<file path="config.mk">
export PLATFORM = ihp-sg13g2
export DESIGN_NAME = uart_rx_flat
export DESIGN_NICKNAME = d
export VERILOG_FILES = /design/src/rtl/uart_pkg.sv /design/src/rtl/uart_rx_if.sv /design/src/rtl/uart_rx_sync_2ff.sv /design/src/rtl/uart_rx.sv /design/src/flat_wrapper.sv
export SDC_FILE = /design/constraint.sdc
export NUM_CORES = 1
export LEC_CHECK = 0
export BUFFER_PORTS_ARGS = -buffer_cell sg13g2_buf_2
export CORE_MARGIN = 30
export CORE_UTILIZATION = 58
export DETAILED_ROUTE_END_ITERATION = 8
export PLACE_DENSITY = 0.79
export SETUP_SLACK_MARGIN = 0.4
export SLEW_MARGIN = 20
export SYNTH_ARGS = -nofsm -noshare
export SYNTH_HDL_FRONTEND = slang
export SYNTH_SLANG_ARGS = --single-unit
</file>
<file path="constraint.sdc">
create_clock -name clk -period 1.3 [get_ports clk]
set_clock_uncertainty 0.15 [all_clocks]
set_input_delay 0.13 -clock clk [delete_from_list [all_inputs] [get_ports clk]]
set_output_delay 0.13 -clock clk [all_outputs]
set_load 0.02 [all_outputs]
</file>
<file path="src/rtl/uart_pkg.sv">
// Shared types and constants for the 16x-oversampling UART receiver.
// Frame states plus the mid-start and end-of-bit tick thresholds.
package uart_pkg;

  typedef enum logic [2:0] {
    IDLE,
    START,
    DATA,
    STOP,
    BREAK
  } state_t;

  localparam int OVERSAMPLE_DEFAULT = 16;
  localparam int START_MID = OVERSAMPLE_DEFAULT / 2 - 1;
  localparam int BIT_END   = OVERSAMPLE_DEFAULT - 1;

  function automatic int start_mid(input int os);
    return os / 2 - 1;
  endfunction

  function automatic int bit_end(input int os);
    return os - 1;
  endfunction

endpackage

</file>
<file path="src/rtl/uart_rx_if.sv">
// Receiver-side bundle: oversample strobe and serial line in,
// received word, status pulses and busy flag out.
interface uart_rx_if #(
  parameter int DATA_BITS = 8
);
  logic                 tick;
  logic                 rx;
  logic [DATA_BITS-1:0] data;
  logic                 data_valid;
  logic                 frame_err;
  logic                 busy;

  modport master (
    output tick,
    output rx,
    input  data,
    input  data_valid,
    input  frame_err,
    input  busy
  );

  modport slave (
    input  tick,
    input  rx,
    output data,
    output data_valid,
    output frame_err,
    output busy
  );
endinterface

</file>
<file path="src/rtl/uart_rx_sync_2ff.sv">
// Two-flop synchroniser for an asynchronous single-bit input.
// Both flops reset to RST_VAL so an idle-high line stays quiet.
module sync_2ff #(
  parameter logic RST_VAL = 1'b1
) (
  input  logic clk,
  input  logic rst,
  input  logic d,
  output logic q
);

  logic meta;

  always_ff @(posedge clk) begin
    if (rst) begin
      meta <= RST_VAL;
      q    <= RST_VAL;
    end else begin
      meta <= d;
      q    <= meta;
    end
  end

endmodule

</file>
<file path="src/rtl/uart_rx.sv">
// 16x-oversampling 8N1 UART receiver, LSB first, mid-bit sampling.
// Emits one-cycle data_valid / frame_err pulses; BREAK absorbs a held-low line.
import uart_pkg::*;

module uart_rx #(
  parameter int DATA_BITS  = 8,
  parameter int OVERSAMPLE = OVERSAMPLE_DEFAULT
) (
  input logic      clk,
  input logic      rst,
  uart_rx_if.slave bus
);

  localparam int SW = $clog2(OVERSAMPLE);
  localparam int NW = $clog2(DATA_BITS);

  localparam logic [SW-1:0] S_MID = SW'(start_mid(OVERSAMPLE));
  localparam logic [SW-1:0] S_END = SW'(bit_end(OVERSAMPLE));
  localparam logic [NW-1:0] N_END = NW'(DATA_BITS - 1);

  state_t               state_q, state_d;
  logic [SW-1:0]        s_q, s_d;
  logic [NW-1:0]        n_q, n_d;
  logic [DATA_BITS-1:0] sh_q, sh_d;
  logic [DATA_BITS-1:0] data_q, data_d;
  logic                 dv_q, dv_d;
  logic                 fe_q, fe_d;
  logic                 rxs;

  sync_2ff #(
    .RST_VAL(1'b1)
  ) u_sync (
    .clk(clk),
    .rst(rst),
    .d  (bus.rx),
    .q  (rxs)
  );

  always_ff @(posedge clk) begin
    if (rst) begin
      state_q <= IDLE;
      s_q     <= '0;
      n_q     <= '0;
      sh_q    <= '0;
      data_q  <= '0;
      dv_q    <= 1'b0;
      fe_q    <= 1'b0;
    end else begin
      state_q <= state_d;
      s_q     <= s_d;
      n_q     <= n_d;
      sh_q    <= sh_d;
      data_q  <= data_d;
      dv_q    <= dv_d;
      fe_q    <= fe_d;
    end
  end

  always_comb begin
    state_d = state_q;
    s_d     = s_q;
    n_d     = n_q;
    sh_d    = sh_q;
    data_d  = data_q;
    dv_d    = 1'b0;
    fe_d    = 1'b0;
    unique case (state_q)
      IDLE: begin
        if (!rxs) begin
          state_d = START;
          s_d     = '0;
        end
      end
      START: begin
        if (tick_en()) begin
          if (s_q == S_MID) begin
            // Still low at mid-start: a real start bit, not a glitch
            if (!rxs) begin
              state_d = DATA;
              s_d     = '0;
              n_d     = '0;
            end else begin
              state_d = IDLE;
            end
          end else begin
            s_d = s_q + SW'(1);
          end
        end
      end
      DATA: begin
        if (tick_en()) begin
          if (s_q == S_END) begin
            s_d  = '0;
            sh_d = {rxs, sh_q[DATA_BITS-1:1]};
            if (n_q == N_END) begin
              state_d = STOP;
            end else begin
              n_d = n_q + NW'(1);
            end
          end else begin
            s_d = s_q + SW'(1);
          end
        end
      end
      STOP: begin
        if (tick_en()) begin
          if (s_q == S_END) begin
            if (rxs) begin
              data_d  = sh_q;
              dv_d    = 1'b1;
              state_d = IDLE;
            end else begin
              fe_d    = 1'b1;
              state_d = BREAK;
            end
          end else begin
            s_d = s_q + SW'(1);
          end
        end
      end
      BREAK: begin
        if (rxs) begin
          state_d = IDLE;
        end
      end
      default: state_d = IDLE;
    endcase
  end

  always_comb begin
    bus.busy       = (state_q != IDLE);
    bus.data       = data_q;
    bus.data_valid = dv_q;
    bus.frame_err  = fe_q;
  end

  function automatic logic tick_en();
    return bus.tick;
  endfunction

endmodule

</file>
<file path="src/flat_wrapper.sv">
// flat-port wrapper written by rule: the top's interface ports become plain ports
module uart_rx_flat 
#(
  parameter int DATA_BITS  = 8,
  parameter int OVERSAMPLE = OVERSAMPLE_DEFAULT
)
  (clk, rst, bus_tick, bus_rx, bus_data, bus_data_valid, bus_frame_err, bus_busy);
  uart_rx_if #(.DATA_BITS(DATA_BITS)) bus_i ();
  input logic clk;
  input logic rst;
  input wire logic [$bits(bus_i.tick)-1:0] bus_tick;
  input wire logic [$bits(bus_i.rx)-1:0] bus_rx;
  output wire logic [$bits(bus_i.data)-1:0] bus_data;
  output wire logic [$bits(bus_i.data_valid)-1:0] bus_data_valid;
  output wire logic [$bits(bus_i.frame_err)-1:0] bus_frame_err;
  output wire logic [$bits(bus_i.busy)-1:0] bus_busy;
  assign bus_i.tick = bus_tick;
  assign bus_i.rx = bus_rx;
  assign bus_data = bus_i.data;
  assign bus_data_valid = bus_i.data_valid;
  assign bus_frame_err = bus_i.frame_err;
  assign bus_busy = bus_i.busy;
  uart_rx #(.DATA_BITS(DATA_BITS), .OVERSAMPLE(OVERSAMPLE)) u_core (.clk(clk), .rst(rst), .bus(bus_i));
endmodule
</file>
# ---- Yosys cells after proc, flatten, opt, wreduce, memory -nomap -nowiden
# Index checks and enable logic that the tools add are counted.
dict set report totals {
  register_bits 30
  latch_bits 0
  mem_bits_rw 0
  mem_bits_ro 0
  word_cells 72
  mem_count 0
}
dict set report classes {
  addsub 2
  multipliers 0
  n_div 0
  magnitude_cmp 0
  eq_ne 19
  shifts 0
  muxes 29
  bitwise_logic 3
  reduce_logical 10
}
# operator count
set op_table {}
lappend op_table {{two-way mux 3 bit} 16}
lappend op_table {{two-way mux 4 bit} 7}
lappend op_table {{inequality test 2 bit, second input constant} 8}
lappend op_table {{case mux 4 bit (4 select lines)} 1}
lappend op_table {{case mux 3 bit (5 select lines)} 1}
lappend op_table {{AND reduction 9 bit} 1}
lappend op_table {{inequality test 2 x 1 -> 1 bit, second input constant} 4}
lappend op_table {{AND reduction 7 bit} 1}
lappend op_table {{== test 3 x 2 -> 1 bit, second input constant} 2}
lappend op_table {{== test 3 bit, second input constant} 2}
lappend op_table {{case mux 3 bit (2 select lines)} 1}
lappend op_table {{AND reduction 5 bit} 1}
lappend op_table {{adder 4 x 1 -> 4 bit, second input constant} 1}
lappend op_table {{== test 4 x 3 -> 1 bit, second input constant} 1}
lappend op_table {{== test 4 bit, second input constant} 1}
lappend op_table {{AND reduction 4 bit} 1}
lappend op_table {{nonzero test 4 bit} 1}
lappend op_table {{OR reduction 4 bit} 1}
lappend op_table {{adder 3 x 1 -> 3 bit, second input constant} 1}
lappend op_table {{== test 3 x 1 -> 1 bit, second input constant} 1}
lappend op_table {{zero test 3 bit} 1}
lappend op_table {{inverter 1 bit} 3}
lappend op_table {{AND reduction 3 bit} 1}
lappend op_table {{nonzero test 3 bit} 1}
lappend op_table {{other kinds (3)} 4}

# ---- Logic depth before layout (Yosys ltp)
# Gate-level depths: netlist (run 1).
dict set report logic_depth {
  word_depth 5
  mapped_depth 7
  ltp_nobuf 5
}

# ---- Cells and area by module
# A second synthesis (run 1) with hierarchy kept.
dict set report hier_totals {
  cells_unflattened 179
  hier_area_um2 2850.4
}
# module n_inst cells_per_inst area_per_inst_um2
set by_module_without_submodules {}
lappend by_module_without_submodules {uart_rx 1 174 2727.0}
lappend by_module_without_submodules {sync_2ff 1 5 123.4}

# ---- Worst setup path after synthesis (run 1)
# Ideal clock, no wire load.
dict set report synth_timing {
  path_kind {reg-to-reg}
  startpoint {reg u_core.s_q[1]}
  endpoint {reg u_core.n_q[0]}
  arrival_time_ps 904
  t_required_ps 1028
  setup_slack_ps 124
  stages_incl_launch_ff 6
  n_path_buf 0
  path_cell_list {dfrbpq_1 and4_2 nand2_2 a22oi_1 nor2b_1 mux2_1}
}
dict set report synth_via {
  elab_chain_len 3
  word_cells_on_any_way 5
  classes_between {4 x eq/ne; 1 x reduce/logical}
}
# element line
set synth_lines {}
lappend synth_lines {{start: declaration} uart_rx.sv:22} ;# logic [SW-1:0] s_q, s_d;
lappend synth_lines {{start signal: assignment} uart_rx.sv:42} ;# s_q <= '0;
lappend synth_lines {{start signal: assignment} uart_rx.sv:50} ;# s_q <= s_d;
lappend synth_lines {{== test 4 bit or == test 4 x 3 -> 1 bit (tied branches)} {uart_rx.sv:92, uart_rx.sv:76}}
lappend synth_lines {{inequality test 2 x 1 -> 1 bit (no line)} n/a}
lappend synth_lines {{AND reduction 7 bit (no line) *} n/a}
lappend synth_lines {{end signal: assignment} uart_rx.sv:51} ;# n_q <= n_d;
lappend synth_lines {{end: declaration} uart_rx.sv:23} ;# logic [NW-1:0] n_q, n_d;
# Every way passes the cells marked *; elsewhere a longest branch is shown, timed or not.
# A chain may end at the register's enable or synchronous reset.

# ---- Final worst setup path (run 1)
dict set report layout_timing {
  startpoint {reg u_core.s_q[2]}
  endpoint {reg u_core.state_q[1]}
}
dict set report layout_via {
  elab_chain_len 3
  word_cells_on_any_way 6
  classes_between {5 x eq/ne; 1 x reduce/logical}
}
# element line
set layout_lines {}
lappend layout_lines {{== test 4 bit or == test 4 x 3 -> 1 bit (tied branches)} {uart_rx.sv:92, uart_rx.sv:107, uart_rx.sv:76}}
lappend layout_lines {{inequality test 2 x 1 -> 1 bit (no line)} n/a}
lappend layout_lines {{AND reduction 9 bit (no line) *} n/a}
lappend layout_lines {{end signal: assignment} uart_rx.sv:49} ;# state_q <= state_d;
lappend layout_lines {{end: declaration} uart_rx.sv:21} ;# state_t state_q, state_d;
# Marks and branches as above.

==> results of run 1 <==
==> flip-flops by register name, summed over array words and instances, names as in the netlist <==
| name | cells |
|---|---|
| u_core.u_sync.q | 1 |
| u_core.bus.data | 8 |
| u_core.u_sync.meta | 1 |
| u_core.bus.data_valid | 1 |
| u_core.state_q | 3 |
| u_core.bus.frame_err | 1 |
| u_core.sh_q | 8 |
| u_core.n_q | 3 |
| u_core.s_q | 4 |
==> final cells by class <==
class | count | area (um^2)
repair buffers | 60 | 557
fillers | 175 | 838
multi-input cells | 132 | 1450
tie cells | 30 | 218
inverters | 8 | 47.2
clock buffers | 14 | 167
flip-flops and latches | 30 | 1480
clock inverters | 2 | 10.9
==> critical path: cells and delay by family, from the launching register on <==
kind | cells | cell delay (ns)
muxes | 1 | 0.17
and+or+nand+nor | 3 | 0.46
AOI/OAI and AO/OA | 1 | 0.11
DFF | 1 | 0.22
==> layer usage <==
layer,vias to the layer above,global-route usage (%),share of wire (%)
Metal3,83,6.54,38
Metal5,-,0,0
Metal1,796,-,-
Metal4,0,0.184,9.0
Metal2,713,12.3,53
==> report_power, final <==
group,switching (mW),internal (mW),total (mW)
combinational,0.133,0.113,0.246
clock,0.242,0.301,0.543
sequential,0.0201,1.28,1.30
total,0.395,1.70,2.09
==> logic make-up (layout without fill, tap and decap cells) <==
family | count (synthesis) | after routing | synth area share (%)
AO/OA/AOI/OAI | 34 | 34 | 11.8
buffers and inverters | 17 | 84 | 6.39
flip-flops | 30 | 30 | 51.2
multiplexers | 3 | 3 | 1.90
other | 1 | 30 | 0.253
AND/OR/NAND/NOR | 95 | 95 | 28.5
==> metrics by stage <==
stage	util [%]	hold slack, ns	power, mW	worst slack [ns]
final	82.4	0.0319	2.09	0.0771
after global routing	82.4	0.0141	2.16	0.0212
after CTS	79.0	0.000487	2.07	0.0888
after detailed placement	68.3	0.123	1.50	0.0374
after global placement	68.3	0.121	1.49	0.0872
after floorplan	-	0.0852	1.47	0.184
==> timing repair <==
action                                 4_1_cts  5_1_grt
setup buffers                               19       12
pin swaps                                   31       13
hold buffers                                 2        0
setup endpoints to repair                   29       29
endpoints found under the hold margin        2        0
resized for setup                           31       15
==> cell usage after synthesis (4+ instances only) <==
master and number:
nand2_1 40, dfrbpq_1 30, a21oi_1 24, nor2_1 16, inv_1 8, nor3_1 8
or2_1 5, buf_8 4, nand3_1 4
==> cells in the final DEF, fill, tap and decap left out, types with 4 or more instances in the layout <==
cell type | Yosys | final
nand2_2 | 2 | 25
nor2_2 | 1 | 5
buf_1 | 3 | 38
nand2_1 | 40 | 17
nor3_1 | 8 | 6
dfrbpq_2 | 0 | 7
a21oi_2 | 0 | 15
buf_8 | 4 | 4
a21oi_1 | 24 | 9
buf_2 | 1 | 21
nor2_1 | 16 | 12
buf_4 | 1 | 9
or2_1 | 5 | 5
nand3_1 | 4 | 4
dfrbpq_1 | 30 | 23
tiehi | 1 | 30
inv_1 | 8 | 8
==> final timing paths <==
kind,startpoint,to,cells past startpoint
worst max-delay path,u_core.s_q[2],u_core.state_q[1],5
worst min-delay path,rst,u_core.n_q[0],3
worst max register to register,u_core.s_q[2],u_core.state_q[1],5
worst min register to register,u_core.u_sync.meta,u_core.u_sync.q,1
==> impl_metrics.toml, run 1 <==
[status]
status = "finished, final reports clean"

[cts]
clock_latency_ns = 0.22
clock_sinks = 30
clk_path_buf_depth = 2
cts_buffers = 9
htreeDepth = 3
cts_tree = "done"
clk_pin_slew_ns = 0.04
cts_root_buf = "buf_4"

[synth]
synth_area_mm2 = 0.00287
synth_flop_cell = "dfrbpq_1"
synth.distinct_cells = 31
yosysTopAreaCell = "dfrbpq_1"
syn_avg_cell_area_um2 = 15.9
ys_seq_elements = 30
netlist_instances = 180
synth_top_cells_by_area = "dfrbpq_1 51%, nand2_1 10%, a21oi_1 7.6%, nor2_1 4.0%, buf_8 3.3%"
synth_top_area_share_pct = 51.2
ys.warnings.count = 1
yosysSeqAreaShare_pct = 51.2

[timing]
min_period_ns = 1.22
slew_headroom_pct = 91.4
maxSlewViolCount = 0
setup_viol = 0
rsz0062_at_grt = "yes"
tightestPinTransition_ns = 0.215
hold_viol = 0
final.setup.tns_ns = 0
drv_fanout = 0
fmax_mhz = 818
min_period_over_period_pct = 94.1

[global_routing]
antenna_found_initial = 0
grt-ovfl-total = 0
grt_pass1_wl_um = 8990
grt_pass1_vias = 1489
grt_max_degree = 9
grt.total_usage_pct = 4.58

[power]
p_leak_nw = 78.9
p_per_area_mw_per_mm2 = 533
peakVddDrop_mv = 4.21

[setup_path]
slowest_stage = "dfrbpq_2"
critical_path_class = "flop to flop"
critPathArrivalTime_ns = 1.17
cpMostUsedCell = "nand3_1"
path_cells = "nand3_1, or2_1, a22oi_1, nand3_1, mux2_1"
start_kind = "flop"
worstPathRequired_ns = 1.25
cp_max_fo = 6
reg2reg_slack_ns = 0.08
slowest_delay_ns = 0.22
worstSetupEndpointType = "flop"

[routing]
metal2_length_um = 3260
viasPerCell = 5.77
metal3_length_um = 2340
finalWirelength_um = 6160
ant_nets = 0
dr_wl_metal4_um = 553
vias = 1592
drt_iter0_markers = 137
dr.pass1.iters = 4
avgRoutedWirePerCell_um = 22.3
drc = 0

[job]
drv_cap = 0

[placement]
placedCellCount = 227
io_buffers = 14
placed_area_mm2 = 0.00326
globalplace.congestion = 0.490
hpwl_um = 3910

[final_layout]
nets = 275
layout-drive-gt1-share_pct = 35.9
num_antenna_cells = 0
final_cell_count_no_fill = 276
postLayoutCellArea_mm2 = 0.00393
area_growth_pct = 37.0

[die]
num_rows = 18
die_width_um = 130
core_region_area_mm2 = 0.00477
initial_core_util_pct = 60.2
die_h_um = 130
nWellTaps = 0
design.die.area_mm2 = 0.0170
io-pin-count = 15

[worst_hold_path]
hold_class = "primary input to flop"
(Power assumes the default switching activity.)
==> inputs of run 2 (changes only) <==
Settings changed: CORE_UTILIZATION 58 to 48, CTS_CLUSTER_DIAMETER set to 50, PLACE_DENSITY 0.79 to 0.67.
==> impl_metrics.toml, run 2 (same netlist as run 1, synthesis figures left out) <==
[worst_hold_path]
hold_depth = 4
min_delay_worst_endpoint = "u_core.bus.frame_err"
worstHoldStart = "bus_tick"
hold_class = "primary input to flop"

[power]
peakVddDrop_mv = 4.56
p_per_area_mw_per_mm2 = 544
p_leak_nw = 140

[cts]
cts_tree = "done"
clock_sinks = 30
clk_pin_slew_ns = 0.04
cts_root_buf = "buf_4"
clk_path_buf_depth = 2
clock_latency_ns = 0.22
htreeDepth = 3
cts_buffers = 9

[setup_path]
path_cells = "nand3_1, or2_1, a22oi_1, nand3_1, mux2_1"
slowest_stage = "dfrbpq_2"
slowest_delay_ns = 0.21
reg2reg_slack_ns = 0.08
start_kind = "flop"
worstSetupEndpointType = "flop"
critical_path_class = "flop to flop"
cpMostUsedCell = "nand3_1"
critPathArrivalTime_ns = 1.17
r2r-start = "u_core.s_q[0]"
cp_max_fo = 6
r2r_end = "u_core.state_q[1]"
reg2reg_depth = 5
worstPathRequired_ns = 1.25

[final_layout]
final_common_cell = "buf_1"
layout-drive-gt1-share_pct = 34.9
seqCellArea_mm2 = 0.00148
final_cell_mix = "35 x buf_1, 30 x tiehi, 26 x nand2_2, 23 x dfrbpq_1, 18 x buf_2"
nFillCells = 288
nets = 271
multi_input_area_mm2 = 0.00142
area_growth_pct = 36.0
num_antenna_cells = 0
post-route-util_pct = 67.2

[job]
drv_cap = 0

[timing]
fmax_mhz = 820
setup_viol = 0
rsz0062_at_grt = "yes"
final.setup.tns_ns = 0
drv_fanout = 0
hold_viol = 0
layout_setup_ws_ns = 0.0798
min_period_ns = 1.22
maxSlewViolCount = 0
min_period_over_period_pct = 93.9
slew_headroom_pct = 91.6
tightestPinTransition_ns = 0.211

[global_routing]
grt.total_usage_pct = 4.02
grt_pass1_vias = 1533
grt_max_degree = 9
grt-ovfl-total = 0
grt_pass1_wl_um = 8890
antenna_found_initial = 0

[routing]
avgRoutedWirePerCell_um = 19.7
drt_iter0_markers = 190
finalWirelength_um = 5360
ant_nets = 0
dr.pass1.iters = 4
drc = 0
vias = 1504
viasPerCell = 5.53

[die]
die_h_um = 137
die_width_um = 137
design.die.area_mm2 = 0.0189
num_rows = 20
core_region_area_mm2 = 0.00581
io-pin-count = 15
nWellTaps = 0
initial_core_util_pct = 49.4

[placement]
place_ws_ns = 0.0294
hpwl_um = 3680
globalplace.congestion = 0.499
io_buffers = 14

[status]
status = "finished, final reports clean"
-- run 2: worst max-delay path, delay by kind of cell, from the launching register on --
kind	cells	cell delay [ns]
DFF	1	0.21
muxes	1	0.16
AOI/OAI and AO/OA	1	0.13
and+or+nand+nor	3	0.46
-- run 2: metal layers --
layer | part of all wire [%] | GRT usage [%] | vias up | wire length [um]
Metal5 | 0 | 0 | - | 0
Metal4 | 3.2 | 0 | 0 | 170
Metal2 | 55 | 10.1 | 681 | 2930
Metal1 | - | - | 783 | -
Metal3 | 42 | 6.41 | 40 | 2260
-- run 2: area by class of cell --
cell class	count	share of cell area, %
Sequential cell	30	38.0
Multi-Input combinational cell	132	36.5
Timing Repair Buffer	56	14.2
Tie cell	30	5.58
Clock buffer	14	4.28
Inverter	8	1.12
Clock inverter	2	0.279
-- run 2: timing repair --
item / 4_1_cts / 5_1_grt
setup buffers: 15 / 9
resized for setup: 33 / 12
setup endpoints to repair: 29 / 29
pin swaps: 23 / 10
hold endpoints to repair: 3 / 0
hold buffers: 2 / 0
-- run 2: worst max-delay path by stage --
stage	from	cells after the start	slack, ns	to
after floorplan	u_core.s_q[0]	5	0.18	u_core.n_q[0]
after global placement	u_core.state_q[2]	5	0.05	u_core.bus.data[1]
after detailed placement	u_core.s_q[1]	5	0.03	u_core.bus.data[1]
after CTS	u_core.s_q[1]	5	0.11	u_core.n_q[0]
after global routing	u_core.s_q[0]	5	0.007	u_core.state_q[0]
final	u_core.s_q[0]	5	0.08	u_core.state_q[1]
-- run 2: report_power, final --
| part | switching (mW) | total [mW] | internal [mW] |
|---|---|---|---|
| Sequential | 0.0209 | 1.31 | 1.28 |
| Clock | 0.235 | 0.536 | 0.301 |
| Combinational | 0.139 | 0.281 | 0.142 |
| Total | 0.394 | 2.12 | 1.73 |
-- run 2: stage by stage --
step           hold slack (ns)  std cells  power, mW  instance area [um^2]
2_1_floorplan           0.0852        209       1.47                  3170
3_3_place_gp             0.121        230       1.50                  3270
3_5_place_dp             0.129        230       1.50                  3270
4_1_cts                 0.0424        263       2.09                  3750
5_1_grt                 0.0529        272       2.20                  3900
6_report                0.0537        272       2.12                  3900
==> inputs of run 3 (changes only) <==
Settings changed: SYNTH_HIERARCHICAL set to 1.
==> impl_metrics.toml, run 3 <==
[power]
peakVddDrop_mv = 4.53
p_per_area_mw_per_mm2 = 525
power_mw = 2.13
p_leak_nw = 133

[cts]
clk_pin_slew_ns = 0.04
htreeDepth = 3
clock_sinks = 30
clk_path_buf_depth = 2
cts_buffers = 9
cts_tree = "done"
clock_latency_ns = 0.22
cts_root_buf = "buf_4"

[placement]
placedCellCount = 233
hpwl_um = 3770
globalplace.congestion = 0.477
placed_area_mm2 = 0.00332
place_ws_ns = -0.00859
io_buffers = 14

[synth]
synth_top_area_share_pct = 51.6
netlist_instances = 179
ys.warnings.count = 5
ys_seq_elements = 30
synth_flop_cell = "dfrbpq_1"
synth_top_cells_by_area = "dfrbpq_1 52%, a21oi_1 7.3%, nand2_1 7.1%, nand2b_1 5.1%, o21ai_1 2.9%"
syn_avg_cell_area_um2 = 15.9
yosysSeqAreaShare_pct = 51.6
yosysTopAreaCell = "dfrbpq_1"
synth_common_cells = "30 x dfrbpq_1, 28 x nand2_1, 23 x a21oi_1, 16 x nand2b_1"
synth_most_common_cell = "dfrbpq_1"
synth.distinct_cells = 30
synth_area_mm2 = 0.00285

[routing]
drt_iter0_markers = 118
dr.pass1.iters = 4
viasPerCell = 5.59
avgRoutedWirePerCell_um = 20.9
vias = 1581
finalWirelength_um = 5920
drc = 0
ant_nets = 0

[final_layout]
layout-drive-gt1-share_pct = 34.6
post-route-util_pct = 70.0
final_cell_count_no_fill = 283
final_cell_mix = "40 x buf_1, 30 x tiehi, 25 x buf_2, 25 x nand2_2, 23 x dfrbpq_1"
final_common_cell = "buf_1"
nets = 282
postLayoutCellArea_mm2 = 0.00406
area_growth_pct = 42.5
num_antenna_cells = 0

[setup_path]
critical_path_class = "flop to flop"
startpoint = "u_core/s_q[2]"
worstSetupEndpointType = "flop"
worstPathRequired_ns = 1.25
reg2reg_slack_ns = -0.003
critPathArrivalTime_ns = 1.26
cp_max_fo = 4
r2r-start = "u_core/s_q[2]"
start_kind = "flop"

[global_routing]
antenna_found_initial = 0
grt.total_usage_pct = 4.16
grt_pass1_wl_um = 8940
grt-ovfl-total = 0
grt_max_degree = 9
grt_pass1_vias = 1488

[timing]
final.setup.tns_ns = -0.00453
tightestPinTransition_ns = 0.203
layout_setup_ws_ns = -0.00344
min_period_over_period_pct = 100
drv_fanout = 0
fmax_mhz = 767
slew_headroom_pct = 91.9
hold_viol = 0
holdWs_ns = 0.0286
setup_viol = 2
maxSlewViolCount = 0
min_period_ns = 1.30
rsz0062_at_grt = "yes"

[worst_hold_path]
hold_class = "primary input to flop"
worstHoldStart = "rst"

[die]
num_rows = 20
nWellTaps = 0
core_region_area_mm2 = 0.00581
die_width_um = 137
design.die.area_mm2 = 0.0188
die_h_um = 137
io-pin-count = 15
initial_core_util_pct = 49.1

[job]
drv_cap = 0

[status]
violations = "negative setup slack"
status = "finished, violations left"
## run 3: path summary, 6_finish.rpt
kind | end | depth (start not counted)
hold reg to reg | u_core/u_sync/q | 1
setup / recovery | u_core/state_q[1] | 7
setup reg to reg | u_core/state_q[1] | 7
hold / removal | u_core/s_q[3] | 4
## run 3: kinds of logic (layout without fill, tap and decap cells)
kind of cell,Yosys count,in the layout,share of synthesized area (%)
flip-flops,30,30,51.6
other,2,30,0.509
XOR/XNOR,1,1,0.509
multiplexers,4,4,2.55
AO/OA/AOI/OAI,38,38,13.0
buffers and inverters,17,93,4.77
AND/OR/NAND/NOR,87,87,27.1
## run 3: final cells by class
| cell class | count | area, um^2 |
|---|---|---|
| timing repair buffer | 70 | 702 |
| inverter | 7 | 38.1 |
| clock buffer | 14 | 167 |
| tie | 30 | 218 |
| multi-input combinational | 130 | 1440 |
| clock inverter | 2 | 10.9 |
| fill | 282 | 1740 |
| sequential | 30 | 1480 |
## run 3: report_power, final
part,switching [mW],internal [mW]
Sequential,0.0182,1.28
Combinational,0.157,0.140
Clock,0.237,0.300
Total,0.412,1.72
## run 3: timing repair
action	CTS	global route
endpoints found under the setup margin	29	29
resized for setup	21	43
gates cloned	0	0
setup buffers	20	12
hold endpoints to repair	3	0
pin swaps	12	27
hold buffers	2	0
## run 3: per-layer routing
layer | vias up | global-route usage (%) | wire length, um
Metal1 | 811 | - | -
Metal2 | 693 | 10.8 | 3160
Metal3 | 73 | 6.21 | 2410
Metal4 | 4 | 0.189 | 326
Metal5 | - | 0 | 26
## run 3: critical path, cell delays in order, from the launching register on
cell and delay [ns]:
dfrbpq_2 0.20, and4_1 0.21, buf_1 0.09, buf_1 0.09, a21oi_1 0.07, a22oi_1 0.10, o21ai_1 0.12, mux2_1 0.16
